Note: the PDK is modified. The flow below ran on IHP SG13G2 with a modified .lib file, in which the cells' delays, pin capacitances and power were randomly rescaled. The results are therefore not those of the original IHP SG13G2. The other PDK files (.lef, .gds, wire RC) are unchanged.

[config.mk]
export PLATFORM = ihp-sg13g2
export DESIGN_NAME = int_queue_scheduler
export DESIGN_NICKNAME = d
export VERILOG_FILES = /design/src/rtl/int_queue_scheduler.sv
export SDC_FILE = /design/constraint.sdc
export NUM_CORES = 1
export LEC_CHECK = 0
export ABC_CLOCK_PERIOD_IN_PS = 2400
export BUFFER_PORTS_ARGS = -buffer_cell sg13g2_buf_4
export CORE_ASPECT_RATIO = 1.2
export CORE_MARGIN = 30
export CORE_UTILIZATION = 45
export CTS_CLUSTER_DIAMETER = 80
export CTS_CLUSTER_SIZE = 7
export DETAILED_ROUTE_END_ITERATION = 8
export LIB_FILES = /design/modified/sg13g2_stdcell_typ_1p20V_25C.lib
export PLACE_DENSITY = 0.76
export SKIP_CTS_REPAIR_TIMING = 1
export SKIP_LAST_GASP = 1
export SLEW_MARGIN = 20
export SYNTH_ARGS = -nofsm -noshare
export SYNTH_HDL_FRONTEND = slang
export SYNTH_SLANG_ARGS = --single-unit
export TNS_END_PERCENT = 5
[constraint.sdc]
create_clock -name clk -period 2.4 [get_ports clk]
set_input_delay 0.24 -clock clk [delete_from_list [all_inputs] [get_ports clk]]
set_output_delay 0.24 -clock clk [all_outputs]
set_load 0.1 [all_outputs]
[src/rtl/int_queue_scheduler.sv]
// Integer issue-queue scheduler.
// Tracks relative age of queue entries in an age matrix and, each cycle,
// selects the oldest entry whose operands are ready into a single registered
// issue slot. The slot is released to the queue owner when the ALU accepts it.
module int_queue_scheduler #(
    parameter int QSIZE = 8,
    parameter int QIDX  = 3
) (
    input  logic             clk,
    input  logic             rst_n,
    input  logic             flush,
    input  logic             alloc0_valid,
    input  logic [QIDX-1:0]  alloc0_idx,
    input  logic             alloc1_valid,
    input  logic [QIDX-1:0]  alloc1_idx,
    input  logic [QSIZE-1:0] entry_valid,
    input  logic [QSIZE-1:0] entry_ready,
    output logic             issue_valid,
    output logic [QIDX-1:0]  issue_idx,
    input  logic             alu_ready,
    output logic             free_valid,
    output logic [QIDX-1:0]  free_idx
);

    // Converts a one-hot vector to its index; the input is unique by
    // construction, so OR-ing the matching indices is sufficient.
    function automatic logic [QIDX-1:0] onehot_to_idx(input logic [QSIZE-1:0] oh);
        logic [QIDX-1:0] idx;
        idx = {QIDX{1'b0}};
        for (int k = 0; k < QSIZE; k++) begin
            if (oh[k]) begin
                idx = idx | QIDX'(k);
            end else begin
                idx = idx;
            end
        end
        return idx;
    endfunction

    // age_r[i][j] = 1 means entry i is older than entry j
    logic [QSIZE-1:0] age_r [QSIZE];
    logic [QSIZE-1:0] age_s [QSIZE];

    logic             issue_valid_r;
    logic [QIDX-1:0]  issue_idx_r;
    logic             issue_valid_s;
    logic [QIDX-1:0]  issue_idx_s;

    logic [QSIZE-1:0] held_s;
    logic [QSIZE-1:0] cand_s;
    logic [QSIZE-1:0] sel_oh_s;
    logic [QIDX-1:0]  sel_idx_s;
    logic             sel_any_s;

    // Age matrix update for new allocations: a new entry's row is cleared and
    // its column is set for every entry already occupied. alloc1 is applied
    // after alloc0, so alloc0's entry counts as older than alloc1's.
    always_comb begin
        age_s = age_r;
        for (int i = 0; i < QSIZE; i++) begin
            for (int j = 0; j < QSIZE; j++) begin
                if (alloc1_valid && (alloc1_idx == QIDX'(i))) begin
                    age_s[i][j] = 1'b0;
                end else if (alloc1_valid && (alloc1_idx == QIDX'(j)) &&
                             (entry_valid[i] || (alloc0_valid && (alloc0_idx == QIDX'(i))))) begin
                    age_s[i][j] = 1'b1;
                end else if (alloc0_valid && (alloc0_idx == QIDX'(i))) begin
                    age_s[i][j] = 1'b0;
                end else if (alloc0_valid && (alloc0_idx == QIDX'(j)) && entry_valid[i]) begin
                    age_s[i][j] = 1'b1;
                end else begin
                    age_s[i][j] = age_r[i][j];
                end
            end
        end
    end

    // Mask of the entry currently parked in the issue slot; it must not be
    // re-selected while it sits there, even in the cycle it is accepted.
    always_comb begin
        held_s = {QSIZE{1'b0}};
        if (issue_valid_r) begin
            held_s[issue_idx_r] = 1'b1;
        end else begin
            held_s = {QSIZE{1'b0}};
        end
    end

    // Oldest-ready selection: a candidate wins when no other candidate is
    // marked older than it in the age matrix.
    always_comb begin
        cand_s   = entry_valid & entry_ready & ~held_s;
        sel_oh_s = {QSIZE{1'b0}};
        for (int i = 0; i < QSIZE; i++) begin
            logic blocked;
            blocked = 1'b0;
            for (int j = 0; j < QSIZE; j++) begin
                blocked = blocked | (cand_s[j] & age_r[j][i]);
            end
            sel_oh_s[i] = cand_s[i] & ~blocked;
        end
        sel_any_s = |sel_oh_s;
        sel_idx_s = onehot_to_idx(sel_oh_s);
    end

    // Issue slot next state: squash on flush, refill when empty or being
    // accepted, drain when accepted with nothing to replace it, else hold.
    always_comb begin
        issue_valid_s = issue_valid_r;
        issue_idx_s   = issue_idx_r;
        if (flush) begin
            issue_valid_s = 1'b0;
        end else if ((!issue_valid_r || alu_ready) && sel_any_s) begin
            issue_valid_s = 1'b1;
            issue_idx_s   = sel_idx_s;
        end else if (issue_valid_r && alu_ready) begin
            issue_valid_s = 1'b0;
        end else begin
            issue_valid_s = issue_valid_r;
            issue_idx_s   = issue_idx_r;
        end
    end

    // Age matrix register: cleared by reset and by flush (allocs ignored then).
    always_ff @(posedge clk) begin
        if (!rst_n) begin
            for (int i = 0; i < QSIZE; i++) begin
                age_r[i] <= {QSIZE{1'b0}};
            end
        end else if (flush) begin
            for (int i = 0; i < QSIZE; i++) begin
                age_r[i] <= {QSIZE{1'b0}};
            end
        end else begin
            age_r <= age_s;
        end
    end

    // Issue slot register.
    always_ff @(posedge clk) begin
        if (!rst_n) begin
            issue_valid_r <= 1'b0;
            issue_idx_r   <= {QIDX{1'b0}};
        end else begin
            issue_valid_r <= issue_valid_s;
            issue_idx_r   <= issue_idx_s;
        end
    end

    assign issue_valid = issue_valid_r;
    assign issue_idx   = issue_idx_r;
    // Release is combinational so the owner can free the entry in the same
    // cycle the ALU takes it; suppressed by flush and while in reset.
    assign free_valid  = issue_valid_r & alu_ready & ~flush & rst_n;
    assign free_idx    = issue_idx_r;

endmodule

[ihp-sg13g2_excerpts/config.mk]
# From ihp-sg13g2/config.mk (excerpt)
# A value set with ?= is a default, which the design's own settings replace.
export DONT_USE_CELLS += \
sg13g2_lgcp_1 \
sg13g2_sighold \
sg13g2_slgcp_1 \
sg13g2_dfrbp_2
export CORE_MARGIN ?= 17.5
export PLACE_DENSITY ?= 0.65
export MIN_ROUTING_LAYER    ?= Metal2
export MAX_ROUTING_LAYER    ?= Metal5
[ihp-sg13g2_excerpts/tech.lef]
# From ihp-sg13g2/lef/sg13g2_tech.lef (excerpt)
LAYER Metal2
  TYPE ROUTING ;
  DIRECTION VERTICAL ;
  PITCH 0.48 ;
  WIDTH 0.20 ;
END Metal2
LAYER Metal3
  TYPE ROUTING ;
  DIRECTION HORIZONTAL ;
  PITCH 0.42 ;
  WIDTH 0.20 ;
END Metal3
LAYER Metal4
  TYPE ROUTING ;
  DIRECTION VERTICAL ;
  PITCH 0.48 ;
  WIDTH 0.20 ;
END Metal4
LAYER Metal5
  TYPE ROUTING ;
  DIRECTION HORIZONTAL ;
  PITCH 0.42 ;
  WIDTH 0.20 ;
END Metal5
# From ihp-sg13g2/lef/sg13g2_stdcell.lef (excerpt)
SITE CoreSite
  CLASS CORE ;
  SIZE 0.48 BY 3.78 ;
END CoreSite
[ihp-sg13g2_excerpts/setRC.tcl]
# From ihp-sg13g2/setRC.tcl (excerpt)
# Resistance in kohm and capacitance in pF, per um of wire. Final timing uses extracted values instead.
set_layer_rc -layer Metal2 -resistance 2.53519E-03 -capacitance 1.69121E-04
set_layer_rc -layer Metal3 -resistance 1.54329E-03 -capacitance 1.82832E-04
set_layer_rc -layer Metal4 -resistance 6.31424E-04 -capacitance 1.66454E-04
set_layer_rc -layer Metal5 -resistance 6.84051E-04 -capacitance 8.57431E-05
set_wire_rc -signal -resistance 2.07259E-03 -capacitance 1.73072E-04
set_wire_rc -clock -resistance 2.48603E-03 -capacitance 1.44812E-04
[ihp-sg13g2_excerpts/modified/cells.lib]
/* modified .lib: these are not the original PDK's values */
/* An excerpt, not the whole library; the values are the modified ones that the flow read. It holds,
   for a selection of cell families, the type with the most instances after synthesis (run 1). Some
   cells of the worst setup path after synthesis (run 1) are included. Some of that path's arcs have
   their delay table, with only the index points near the path's slews and loads. Where several
   tables fit an arc's edges, the slowest sets its delay; tables that set no delay on this path are
   left out. The other tables are samples, cut to their first index points. Everything else is left
   out. */
/* /design/modified/sg13g2_stdcell_typ_1p20V_25C.lib (modified) */
library (sg13g2_stdcell_typ_1p20V_25C) {
  delay_model : table_lookup;
  capacitive_load_unit (1,pf);
  leakage_power_unit : "1pW";
  time_unit : "1ns";
  voltage_unit : "1V";
  input_threshold_pct_fall : 50;
  input_threshold_pct_rise : 50;
  nom_voltage : 1.2;
  output_threshold_pct_fall : 50;
  output_threshold_pct_rise : 50;
  slew_lower_threshold_pct_fall : 20;
  slew_lower_threshold_pct_rise : 20;
  slew_upper_threshold_pct_fall : 80;
  slew_upper_threshold_pct_rise : 80;
  power_lut_template (POWER_7x7ds1) {
    variable_1 : input_transition_time;
    variable_2 : total_output_net_capacitance;
  }
  lu_table_template (TIMING_DELAY_7x7ds1) {
    variable_1 : input_net_transition;
    variable_2 : total_output_net_capacitance;
  }
  power_lut_template (passive_POWER_7x1ds1) {
    variable_1 : input_transition_time;
  }
  cell (sg13g2_a21oi_1) {
    area : 9.072;
    cell_leakage_power : 43.5013;
    pin (Y) {
      direction : "output";
      function : "!((A1*A2)+B1)";
      internal_power () {
        related_pin : "B1";
        rise_power (POWER_7x7ds1) {
          index_1 ("0.0186, 0.0966");
          index_2 ("0.001, 0.0234");
          values ( \
            "0.00264574, 0.00317362", \
            "0.00257561, 0.00288001" \
          );
        }
      }
    }
    pin (A1) {
      direction : "input";
      capacitance : 0.00229058;
      rise_capacitance : 0.0022693;
      fall_capacitance : 0.00231186;
    }
    pin (A2) {
      direction : "input";
      capacitance : 0.00231761;
      rise_capacitance : 0.00235282;
      fall_capacitance : 0.0022824;
    }
    pin (B1) {
      direction : "input";
      capacitance : 0.0021875;
      rise_capacitance : 0.00224109;
      fall_capacitance : 0.00213392;
    }
  }
  cell (sg13g2_a22oi_1) {
    area : 10.8486;
    pin (Y) {
      direction : "output";
      function : "!((A1*A2)+(B1*B2))";
      timing () {
        related_pin : "A2";
        timing_sense : negative_unate;
        timing_type : combinational;
        when : "(A1 * B1)";
        cell_rise (TIMING_DELAY_7x7ds1) {
          index_1 ("0.0186, 0.0966, 0.174");
          index_2 ("0.001, 0.0234, 0.039");
          values ( \
            "0.0460436, 0.144128, 0.211232", \
            "0.0685779, 0.169463, 0.236982", \
            "0.0826845, 0.190731, 0.258751" \
          );
        }
      }
    }
    pin (A1) {
      direction : "input";
      capacitance : 0.00235874;
      rise_capacitance : 0.00234123;
      fall_capacitance : 0.00237625;
    }
    pin (A2) {
      direction : "input";
      capacitance : 0.00235272;
      rise_capacitance : 0.00239177;
      fall_capacitance : 0.00231369;
    }
    pin (B1) {
      direction : "input";
      capacitance : 0.00230878;
      rise_capacitance : 0.00241304;
      fall_capacitance : 0.00220453;
    }
    pin (B2) {
      direction : "input";
      capacitance : 0.0022917;
      rise_capacitance : 0.00233988;
      fall_capacitance : 0.00224352;
    }
  }
  cell (sg13g2_and2_1) {
    area : 9.072;
    cell_leakage_power : 81.1899;
    pin (X) {
      direction : "output";
      function : "(A*B)";
    }
    pin (A) {
      direction : "input";
      capacitance : 0.00236458;
      rise_capacitance : 0.00236626;
      fall_capacitance : 0.00236289;
    }
    pin (B) {
      direction : "input";
      capacitance : 0.00235859;
      rise_capacitance : 0.00240823;
      fall_capacitance : 0.00230895;
    }
  }
  cell (sg13g2_and4_1) {
    area : 14.5152;
    pin (X) {
      direction : "output";
      function : "(A*B*C*D)";
      timing () {
        related_pin : "B";
        timing_sense : positive_unate;
        timing_type : combinational;
        cell_rise (TIMING_DELAY_7x7ds1) {
          index_1 ("0.0186, 0.0966, 0.174");
          index_2 ("0.001, 0.0234");
          values ( \
            "0.123756, 0.204473", \
            "0.152335, 0.233329", \
            "0.175143, 0.257554" \
          );
        }
      }
    }
    pin (A) {
      direction : "input";
      capacitance : 0.00220389;
      rise_capacitance : 0.00219145;
      fall_capacitance : 0.00221632;
    }
    pin (B) {
      direction : "input";
      capacitance : 0.00232108;
      rise_capacitance : 0.00235314;
      fall_capacitance : 0.00228902;
    }
    pin (C) {
      direction : "input";
      capacitance : 0.00231681;
      rise_capacitance : 0.00235752;
      fall_capacitance : 0.00227609;
    }
    pin (D) {
      direction : "input";
      capacitance : 0.00232421;
      rise_capacitance : 0.0023737;
      fall_capacitance : 0.00227471;
    }
  }
  cell (sg13g2_buf_2) {
    area : 9.072;
    cell_leakage_power : 130.712;
    pin (X) {
      direction : "output";
      function : "A";
    }
    pin (A) {
      direction : "input";
      capacitance : 0.00214779;
      rise_capacitance : 0.00218366;
      fall_capacitance : 0.00211193;
    }
  }
  cell (sg13g2_buf_8) {
    area : 23.5872;
    pin (X) {
      direction : "output";
      function : "A";
      timing () {
        related_pin : "A";
        timing_sense : positive_unate;
        timing_type : combinational;
        cell_rise (TIMING_DELAY_7x7ds1) {
          index_1 ("0.0186, 0.0966, 0.174");
          index_2 ("0.001, 0.1872");
          values ( \
            "0.054753, 0.126137", \
            "0.0918049, 0.164341", \
            "0.11591, 0.190371" \
          );
        }
      }
    }
    pin (A) {
      direction : "input";
      capacitance : 0.00702394;
      rise_capacitance : 0.00714126;
      fall_capacitance : 0.00690663;
    }
  }
  cell (sg13g2_dfrbpq_1) {
    area : 48.9888;
    cell_leakage_power : 239.943;
    pin (Q) {
      direction : "output";
      function : "IQ";
      timing () {
        related_pin : "CLK";
        timing_sense : non_unate;
        timing_type : rising_edge;
        cell_rise (TIMING_DELAY_7x7ds1) {
          index_1 ("0.0186, 0.0966");
          index_2 ("0.108, 0.18");
          values ( \
            "0.469973, 0.675125", \
            "0.509095, 0.714378" \
          );
        }
      }
    }
    pin (CLK) {
      direction : "input";
      capacitance : 0.00188338;
      rise_capacitance : 0.00201916;
      fall_capacitance : 0.00172498;
      internal_power () {
        rise_power (passive_POWER_7x1ds1) {
          index_1 ("0.0186, 0.0966, 0.174");
          values ( \
            "0.0113782, 0.0109803, 0.0110075" \
          );
        }
      }
    }
    pin (D) {
      direction : "input";
      capacitance : 0.000965342;
      rise_capacitance : 0.00095848;
      fall_capacitance : 0.00097221;
    }
    pin (RESET_B) {
      direction : "input";
      capacitance : 0.00345893;
      rise_capacitance : 0.00346568;
      fall_capacitance : 0.0034533;
    }
    ff (IQ,IQN) {
      clear : "RESET_B'";
      clocked_on : "CLK";
      next_state : "D";
    }
  }
  cell (sg13g2_inv_1) {
    area : 5.4432;
    cell_leakage_power : 22.6812;
    pin (Y) {
      direction : "output";
      function : "!(A)";
      timing () {
        related_pin : "A";
        timing_sense : negative_unate;
        timing_type : combinational;
        cell_rise (TIMING_DELAY_7x7ds1) {
          index_1 ("0.0186, 0.0966, 0.174");
          index_2 ("0.001, 0.0234");
          values ( \
            "0.0164518, 0.0679175", \
            "0.0318667, 0.101903", \
            "0.0395674, 0.128824" \
          );
        }
      }
    }
    pin (A) {
      direction : "input";
      capacitance : 0.00246601;
      rise_capacitance : 0.00251051;
      fall_capacitance : 0.00242151;
    }
  }
  cell (sg13g2_nand2b_1) {
    area : 9.072;
    pin (Y) {
      direction : "output";
      function : "!(!A_N*B)";
      timing () {
        related_pin : "A_N";
        timing_sense : positive_unate;
        timing_type : combinational;
        cell_fall (TIMING_DELAY_7x7ds1) {
          index_1 ("0.0966, 0.174");
          index_2 ("0.001, 0.0234");
          values ( \
            "0.103395, 0.208721", \
            "0.125176, 0.230825" \
          );
        }
      }
    }
    pin (A_N) {
      direction : "input";
      capacitance : 0.00177132;
      rise_capacitance : 0.00179496;
      fall_capacitance : 0.00174769;
    }
    pin (B) {
      direction : "input";
      capacitance : 0.00239004;
      rise_capacitance : 0.00248353;
      fall_capacitance : 0.00229656;
    }
  }
  cell (sg13g2_nand3_1) {
    area : 9.072;
    cell_leakage_power : 44.4642;
    pin (Y) {
      direction : "output";
      function : "!(A*B*C)";
      internal_power () {
        related_pin : "C";
        rise_power (POWER_7x7ds1) {
          index_1 ("0.0186, 0.0966, 0.174");
          index_2 ("0.001, 0.0234, 0.039");
          values ( \
            "0.00223524, 0.00224656, 0.00220891", \
            "0.00203345, 0.00214516, 0.00213965", \
            "0.00209037, 0.00209155, 0.00212176" \
          );
        }
      }
    }
    pin (A) {
      direction : "input";
      capacitance : 0.00227502;
      rise_capacitance : 0.00230343;
      fall_capacitance : 0.0022466;
    }
    pin (B) {
      direction : "input";
      capacitance : 0.0023775;
      rise_capacitance : 0.00246078;
      fall_capacitance : 0.00229422;
    }
    pin (C) {
      direction : "input";
      capacitance : 0.00235354;
      rise_capacitance : 0.0024492;
      fall_capacitance : 0.00225789;
    }
  }
  cell (sg13g2_nor2b_1) {
    area : 9.072;
    cell_leakage_power : 74.2471;
    pin (Y) {
      direction : "output";
      function : "!(A+!B_N)";
    }
    pin (A) {
      direction : "input";
      capacitance : 0.00283578;
      rise_capacitance : 0.00290746;
      fall_capacitance : 0.00276409;
    }
    pin (B_N) {
      direction : "input";
      capacitance : 0.00219795;
      rise_capacitance : 0.00222725;
      fall_capacitance : 0.00216867;
    }
  }
  cell (sg13g2_nor4_2) {
    area : 21.7728;
    pin (Y) {
      direction : "output";
      function : "!(A+B+C+D)";
      timing () {
        related_pin : "C";
        timing_sense : negative_unate;
        timing_type : combinational;
        cell_fall (TIMING_DELAY_7x7ds1) {
          index_1 ("0.0186, 0.0966");
          index_2 ("0.001, 0.0468");
          values ( \
            "0.0247933, 0.072302", \
            "0.0507589, 0.114683" \
          );
        }
      }
    }
    pin (A) {
      direction : "input";
      capacitance : 0.00558611;
      rise_capacitance : 0.00552158;
      fall_capacitance : 0.00565064;
    }
    pin (B) {
      direction : "input";
      capacitance : 0.00554565;
      rise_capacitance : 0.00552882;
      fall_capacitance : 0.00556246;
    }
    pin (C) {
      direction : "input";
      capacitance : 0.0055019;
      rise_capacitance : 0.00552915;
      fall_capacitance : 0.00547465;
    }
    pin (D) {
      direction : "input";
      capacitance : 0.00536795;
      rise_capacitance : 0.00554712;
      fall_capacitance : 0.00518878;
    }
  }
  cell (sg13g2_o21ai_1) {
    area : 9.072;
    cell_leakage_power : 48.1232;
    pin (Y) {
      direction : "output";
      function : "!((A1+A2)*B1)";
      timing () {
        related_pin : "A1";
        timing_sense : negative_unate;
        timing_type : combinational;
        cell_rise (TIMING_DELAY_7x7ds1) {
          index_1 ("0.0186, 0.0966");
          index_2 ("0.001, 0.0234, 0.039");
          values ( \
            "0.0521364, 0.174429, 0.258168", \
            "0.0743717, 0.199705, 0.283664" \
          );
        }
      }
    }
    pin (A1) {
      direction : "input";
      capacitance : 0.0023938;
      rise_capacitance : 0.00245957;
      fall_capacitance : 0.00232803;
    }
    pin (A2) {
      direction : "input";
      capacitance : 0.00237183;
      rise_capacitance : 0.00250455;
      fall_capacitance : 0.0022391;
    }
    pin (B1) {
      direction : "input";
      capacitance : 0.00227884;
      rise_capacitance : 0.00234273;
      fall_capacitance : 0.00221494;
    }
  }
  cell (sg13g2_or2_1) {
    area : 9.072;
    cell_leakage_power : 60.8944;
    pin (X) {
      direction : "output";
      function : "(A+B)";
    }
    pin (A) {
      direction : "input";
      capacitance : 0.00195031;
      rise_capacitance : 0.00194285;
      fall_capacitance : 0.00195777;
    }
    pin (B) {
      direction : "input";
      capacitance : 0.00181472;
      rise_capacitance : 0.00185568;
      fall_capacitance : 0.00177376;
    }
  }
  cell (sg13g2_or3_1) {
    area : 12.7008;
    pin (X) {
      direction : "output";
      function : "(A+B+C)";
      timing () {
        related_pin : "B";
        timing_sense : positive_unate;
        timing_type : combinational;
        cell_rise (TIMING_DELAY_7x7ds1) {
          index_1 ("0.0186, 0.0966");
          index_2 ("0.001, 0.0234");
          values ( \
            "0.0520298, 0.108069", \
            "0.0847098, 0.141272" \
          );
        }
      }
    }
    pin (A) {
      direction : "input";
      capacitance : 0.00204944;
      rise_capacitance : 0.0020578;
      fall_capacitance : 0.00204109;
    }
    pin (B) {
      direction : "input";
      capacitance : 0.00199683;
      rise_capacitance : 0.00202586;
      fall_capacitance : 0.0019678;
    }
    pin (C) {
      direction : "input";
      capacitance : 0.00189843;
      rise_capacitance : 0.00197452;
      fall_capacitance : 0.00182236;
    }
  }
  cell (sg13g2_tiehi) {
    area : 7.2576;
    cell_leakage_power : 40.0656;
    pin (L_HI) {
      direction : "output";
      function : "1";
    }
  }
}
# results with the modified .lib
Use of the excerpt's cells after synthesis (run 1)
Cells by type
  a21oi_1: number 131, area 1188.4 sq um
  dfrbpq_1: number 68, area 3331.2 sq um
  nand3_1: number 52, area 471.7 sq um
  nor2b_1: number 49, area 444.5 sq um
  buf_2: number 27, area 244.9 sq um
  inv_1: number 12, area 65.3 sq um
  nand2b_1: number 11, area 99.8 sq um
  or2_1: number 8, area 72.6 sq um
  buf_8: number 7, area 165.1 sq um
  nor4_2: number 7, area 152.4 sq um
  a22oi_1: number 7, area 75.9 sq um
  and2_1: number 6, area 54.4 sq um
  and4_1: number 5, area 72.6 sq um
  o21ai_1: number 2, area 18.1 sq um
  or3_1: number 1, area 12.7 sq um
  tiehi: number 1, area 7.3 sq um
  types not in the excerpt (16): number 150, area 1498.7 sq um
  all cells: number 544, area 7975.8 sq um

Slew, load and delay along the worst setup path after synthesis (run 1)
No wires, ideal clock.
Launch
  path type: reg-to-reg
  launch clock arrival: 0.0000 ns
Arcs
  dfrbpq_1: pins CLK to Q, edges rise to rise, input slew 0.0000 ns, fanout 3, load capacitance 0.1161 pF, arc delay 0.4837 ns
  buf_16: pins A to X, edges rise to rise, input slew 0.4891 ns, fanout 6, load capacitance 0.0210 pF, arc delay 0.1795 ns
  and4_1: pins B to X, edges rise to rise, input slew 0.0396 ns, fanout 1, load capacitance 0.0071 pF, arc delay 0.1536 ns
  buf_8: pins A to X, edges rise to rise, input slew 0.0605 ns, fanout 8, load capacitance 0.0251 pF, arc delay 0.0840 ns
  or3_1: pins B to X, edges rise to rise, input slew 0.0273 ns, fanout 1, load capacitance 0.0055 pF, arc delay 0.0670 ns
  nor4_2: pins C to Y, edges rise to fall, input slew 0.0294 ns, fanout 2, load capacitance 0.0046 pF, arc delay 0.0323 ns
  a22oi_1: pins A2 to Y, edges fall to rise, input slew 0.0310 ns, fanout 3, load capacitance 0.0069 pF, arc delay 0.0755 ns
  nand4_1: pins A to Y, edges rise to fall, input slew 0.0738 ns, fanout 3, load capacitance 0.0064 pF, arc delay 0.1305 ns
  nand2b_1: pins A_N to Y, edges fall to fall, input slew 0.1233 ns, fanout 1, load capacitance 0.0023 pF, arc delay 0.1171 ns
  and2_1: pins B to X, edges fall to fall, input slew 0.0418 ns, fanout 1, load capacitance 0.0010 pF, arc delay 0.0699 ns
End of the path
  arrival: 1.3931 ns
  data required time: 2.2804 ns
  slack: 0.8873 ns

# results with the modified .lib
==> impl_metrics.json, run 1 <==
{
  "gr-usage-all-layers": 0.0674,
  "cp_slowest_cell": "dfrbpq_1",
  "syn_avg_cell_area_um2": 14.7,
  "p_leak_nw": 369,
  "grt_pass1_vias": 4092,
  "status": "finished, violations left",
  "ys_top_cells_by_area": "dfrbpq_1, a21oi_1, nand3_1",
  "n_antenna_cell": 0,
  "dpl-instance-area_um2": 8450,
  "htreeDepth": 4,
  "rrSetupSlack_ns": 0.96,
  "post-place-ws_ns": 0.814,
  "cp.required_ns": 2.55,
  "cp_data_arrival_time_ns": 1.59,
  "drtIter0Drc": 453,
  "drv_fanout": 1,
  "skew_ns": 0.00515,
  "grt_max_degree": 17,
  "design_area_um2": 9290,
  "cts_tree": "done",
  "dpl.hpwl_mm": 14.6,
  "rr_endpoint": "issue_valid",
  "start_kind": "register",
  "cp-startpoint": "free_idx[2]",
  "clockBufferDepth": 2,
  "final_nets": 664,
  "synthFlopType": "dfrbpq_1",
  "initial_utilization": 0.459,
  "criticalPathCategory": "reg -> reg",
  "core-area_um2": 17400,
  "synth-seq-cells": 68,
  "cts_buffers": 17,
  "clk_latency_ns": 0.26,
  "antenna_left": 0,
  "synth_cell_types": 32,
  "die_w_um": 182,
  "drt_drc_violations_left": 0,
  "slew_violations": 0,
  "r2r-start": "free_idx[2]",
  "rsz0062_at_grt": "no",
  "first_pass_iters": 5,
  "p_clk_frac": 0.461,
  "syn2layout_area_growth_pct": 16.5,
  "finalSetupViolCount": 0,
  "failed_checks": "fanout limit",
  "slowest_delay_ns": 0.24,
  "path_max_fanout": 8,
  "clock-sinks": 68,
  "cap_violations": 0,
  "p_per_area_nw_per_um2": 377,
  "holdWs_ns": 0.134,
  "taps": 0,
  "fin_setup_tns_ns": 0,
  "dieArea_um2": 37400,
  "ir_drop_mv": 4.37,
  "hold_depth": 3,
  "grt_pass1_wl_mm": 28.1,
  "die_height_um": 206,
  "power.share.switching": 0.147,
  "yosysWarnings": 1,
  "min_to": "free_idx[2]",
  "synth_top_area_frac": 0.418,
  "period_share": 0.602,
  "hp-class": "in -> reg",
  "cp_num_buf_inv": 2,
  "p_sw_mw": 0.517,
  "reg2reg_depth": 9,
  "wire_per_inst_um": 28.9,
  "synth-seq-area-share": 0.418,
  "grt-ovfl-total": 0,
  "drive_gt1_frac": 0.107,
  "cpLargestDelayFamily": "simple AND/OR/NAND/NOR gates",
  "synthesis.area_um2": 7980,
  "vias_per_cell": 6.64,
  "antenna_found_initial": 0,
  "fp-row-count": 38,
  "hold_violations": 0,
  "total_power_mw": 3.51,
  "place.gp.congestion": 0.513,
  "io_pins": 36,
  "power_frac_seq": 0.462,
  "crit_path_end_kind": "register",
  "layout_setup_ws_ns": 0.956,
  "fmax_mhz": 692,
  "path_clk_slew_ns": 0.02,
  "hp-start": "rst_n",
  "internal-power_mw": 2.99,
  "via_count": 4287,
  "drt_wl_total_mm": 18.7,
  "cp_cell_sequence": "and2_1, buf_1, buf_1, a21oi_1, nor4_1, a22oi_1, nand4_1, nand2b_1, and2_1",
  "postSynthCellCount": 544,
  "port_buffers": 35,
  "relSlewSlack": 0.834,
  "period_needed_ns": 1.44,
  "synth_top_area_cell": "dfrbpq_1",
  "power_frac_comb": 0.077,
  "worst_slew_pin_slew_ns": 0.417,
  "clockRootBuffer": "buf_8"
}
## power groups by stage
stage                     sequential (mW)  combinational (mW)  clock (mW)
final                                1.62               0.271        1.62
after global placement               1.63               0.261           0
after global routing                 1.62               0.292        1.69
after detailed placement             1.63               0.264           0
after CTS                            1.62               0.265        1.64
after floorplan                      1.65               0.215           0
## metal layers
metal | GRT usage | part of all wire | vias up | wire (um)
Metal1 | - | - | 2072 | -
Metal4 | 0.00298 | 0.079 | 0 | 1470
Metal3 | 0.103 | 0.44 | 230 | 8130
Metal5 | 0 | 0 | - | 0
Metal2 | 0.171 | 0.49 | 1985 | 9070
## layout by cell type (no fill, tap or decap), types with 8 or more instances in the layout
cell type | netlist | routed
or2_1 | 8 | 8
buf_16 | 3 | 16
tiehi | 1 | 68
nor3_1 | 44 | 44
nor2b_1 | 49 | 49
buf_4 | 4 | 35
nor4_1 | 9 | 9
buf_1 | 23 | 47
nor2_1 | 19 | 19
a21oi_1 | 131 | 131
nand2b_1 | 11 | 11
inv_1 | 12 | 12
nand2_1 | 20 | 20
dfrbpq_1 | 68 | 68
nand3_1 | 52 | 52
## worst max path at each step
| stage | endpoint | cells past startpoint |
|---|---|---|
| 3_3_place_gp | age_r[43] | 6 |
| 3_5_place_dp | age_r[3] | 6 |
| 5_1_grt | issue_valid | 9 |
| 6_report | issue_valid | 9 |
| 4_1_cts | free_idx[0] | 9 |
| 2_1_floorplan | issue_valid | 9 |
## cells in the mapped netlist, types with 4 or more instances
master / instances
a21o_1: 7
a21oi_1: 131
a22oi_1: 7
and2_1: 6
and4_1: 5
buf_1: 23
buf_2: 27
buf_4: 4
buf_8: 7
dfrbpq_1: 68
inv_1: 12
nand2_1: 20
nand2b_1: 11
nand3_1: 52
nand3b_1: 7
nor2_1: 19
nor2b_1: 49
nor3_1: 44
nor4_1: 9
nor4_2: 7
or2_1: 8
## registers in the layout, summed over array words and instances (netlist names)
signal and cells:
issue_valid 1, age_r 64, free_idx 3
## through the flow
step | util | cells
floorplan | - | 611
global placement | 0.487 | 617
detailed placement | 0.487 | 617
CTS | 0.535 | 646
global route | 0.535 | 646
finish | 0.535 | 646
## cells by family (layout without fill, tap and decap cells)
family	count (synthesis)	count (layout)	synth area share
and+or+nand+nor	251	251	0.303
DFF	68	68	0.418
other	1	68	0.000910
AOI/OAI and AO/OA	148	148	0.174
buffers and inverters	76	111	0.105
## worst min-delay path, stage by stage
cell and delay (ns):
buf_4 0.06, nand2_1 0.03, o21ai_1 0.03
## cell type report
| type | count | area [um^2] |
|---|---|---|
| Multi-Input combinational cell | 399 | 3800 |
| Clock buffer | 29 | 836 |
| Timing Repair Buffer | 70 | 762 |
| Sequential cell | 68 | 3330 |
| Tie cell | 68 | 494 |
| Fill cell | 978 | 8080 |
| Inverter | 12 | 65.3 |
No activity file was read; power rests on OpenSTA's default activity.
==> run 2, diff against run 1 <==
--- a/config.mk
+++ b/config.mk
@@ -5,7 +5,7 @@
 export SDC_FILE = /design/constraint.sdc
 export NUM_CORES = 1
 export LEC_CHECK = 0
-export ABC_CLOCK_PERIOD_IN_PS = 2400
+export ABC_CLOCK_PERIOD_IN_PS = 1500
 export BUFFER_PORTS_ARGS = -buffer_cell sg13g2_buf_4
 export CORE_ASPECT_RATIO = 1.2
 export CORE_MARGIN = 30
==> constraint.sdc (replaced) <==
create_clock -name clk -period 1.5 [get_ports clk]
set_input_delay 0.15 -clock clk [delete_from_list [all_inputs] [get_ports clk]]
set_output_delay 0.15 -clock clk [all_outputs]
set_load 0.1 [all_outputs]
# results with the modified .lib
==> run 2 against run 1 <==
  * The run still ends with fanout limit unresolved
  * Combinational power rose by 62%
  * Sequential share of layout area down 0.27 points
  * Sequential cell count unchanged
  * First-iteration DRC count is 17% lower
  * Design area increased by 0.86%
  * Hold slack got worse by 0.093 ns
  * Cell count rose by 1.5%
==> impl_metrics.json, run 2 (same netlist as run 1, synthesis figures left out) <==
{
  "initial_utilization": 0.459,
  "grtUsagemetal3": 0.100,
  "fmax_mhz": 730,
  "clk_latency_ns": 0.26,
  "multi_input_area_um2": 3800,
  "drv_fanout": 1,
  "period_needed_ns": 1.37,
  "r2r-start": "free_idx[2]",
  "grt_pass1_wl_mm": 28.0,
  "dpl.cell_count": 627,
  "dpl.hpwl_mm": 14.7,
  "slew_violations": 0,
  "antenna_found_initial": 0,
  "largest_register": "age_r",
  "drive_gt1_frac": 0.111,
  "seq_area_um2": 3330,
  "htreeDepth": 4,
  "first_pass_iters": 5,
  "start_kind": "register",
  "drt_wl_total_mm": 18.5,
  "via_count": 4306,
  "drt_drc_violations_left": 0,
  "p_leak_nw": 363,
  "design_area_um2": 9370,
  "use_metal4": 0.000238,
  "place.gp.congestion": 0.537,
  "fin_setup_tns_ns": 0,
  "p_per_area_nw_per_um2": 600,
  "clock-sinks": 68,
  "largest_register_ffs": 64,
  "holdWs_ns": 0.0412,
  "criticalPathCategory": "reg -> reg",
  "finalSetupViolCount": 0,
  "worst_slew_pin_slew_ns": 0.344,
  "syn2layout_area_growth_pct": 17.5,
  "cp.required_ns": 1.65,
  "wire_per_inst_um": 28.2,
  "hp-start": "rst_n",
  "skew_ns": 0.00527,
  "rr_endpoint": "issue_valid",
  "final_common_cell": "a21oi_1",
  "cap_violations": 0,
  "busiest_layer": "Metal2",
  "rrSetupSlack_ns": 0.13,
  "cts_tree": "done",
  "hp-class": "in -> reg",
  "hold_violations": 0,
  "cp_data_arrival_time_ns": 1.52,
  "ir_drop_mv": 23.4,
  "io_pins": 36,
  "period_share": 0.913,
  "failed_checks": "fanout limit",
  "cts_buffers": 17,
  "gr-usage-all-layers": 0.0667,
  "grt_pass1_vias": 4162,
  "final_cell_mix": "a21oi_1, tiehi, dfrbpq_1",
  "die_w_um": 182,
  "core-area_um2": 17400,
  "rsz0062_at_grt": "no",
  "taps": 0,
  "min_to": "free_idx[2]",
  "relSlewSlack": 0.863,
  "path_max_fanout": 7,
  "drtIter0Drc": 375,
  "gr-usage-metal2": 0.175,
  "dieArea_um2": 37400,
  "n_fill_cell": 1005,
  "port_buffers": 35,
  "fp-row-count": 38,
  "fin_cells": 656,
  "clockBufferDepth": 2,
  "n_antenna_cell": 0,
  "status": "finished, violations left",
  "final_nets": 674,
  "hold_depth": 3,
  "total_power_mw": 5.63,
  "path_clk_slew_ns": 0.03,
  "crit_path_end_kind": "register",
  "clockRootBuffer": "buf_8",
  "vias_per_cell": 6.56,
  "antenna_left": 0,
  "grt_max_degree": 17,
  "die_height_um": 206,
  "dpl-instance-area_um2": 8530,
  "grt-ovfl-total": 0,
  "reg2reg_depth": 9
}
==> run 2: worst max-delay path by stage <==
stage | from | endpoint | slack [ns] | depth (start not counted)
finish | free_idx[2] | issue_valid | 0.13 | 9
global route | free_idx[2] | issue_valid | 0.05 | 9
CTS | free_idx[2] | issue_valid | 0.14 | 9
floorplan | issue_valid | issue_valid | 0.01 | 9
detailed placement | free_idx[2] | issue_valid | 0.18 | 9
global placement | free_idx[2] | issue_valid | 0.24 | 8
==> run 2: layer usage <==
layer	up-vias	share of wire	wire, um
Metal5	-	0.00054	10
Metal3	196	0.43	7880
Metal2	2013	0.52	9580
Metal4	2	0.055	1020
Metal1	2095	-	-
==> run 2: power breakdown <==
group,internal [mW],switching [mW],total [mW]
registers,2.57,0.0170,2.59
clock network,2.04,0.551,2.59
logic,0.172,0.268,0.440
==> run 2: stage by stage <==
stage,util,setup WS [ns]
floorplan,-,0.0138
global placement,0.491,0.242
detailed placement,0.491,0.178
CTS,0.539,0.144
global route,0.539,0.0529
finish,0.539,0.131
==> run 2: cell type report <==
class | instances | area share
clock buffers | 29 | 0.0893
tie cells | 68 | 0.0527
inverters | 12 | 0.00697
repair buffers | 80 | 0.0895
multi-input cells | 399 | 0.406
flip-flops and latches | 68 | 0.356
==> run 2: worst max-delay path: stages (launching register included) <==
cell      delay, ns
dfrbpq_1       0.24
and2_1         0.17
buf_1          0.14
buf_1          0.12
a21oi_1        0.06
nor4_2         0.15
a22oi_1        0.10
nand4_1        0.08
nand2b_1       0.09
and2_1         0.08
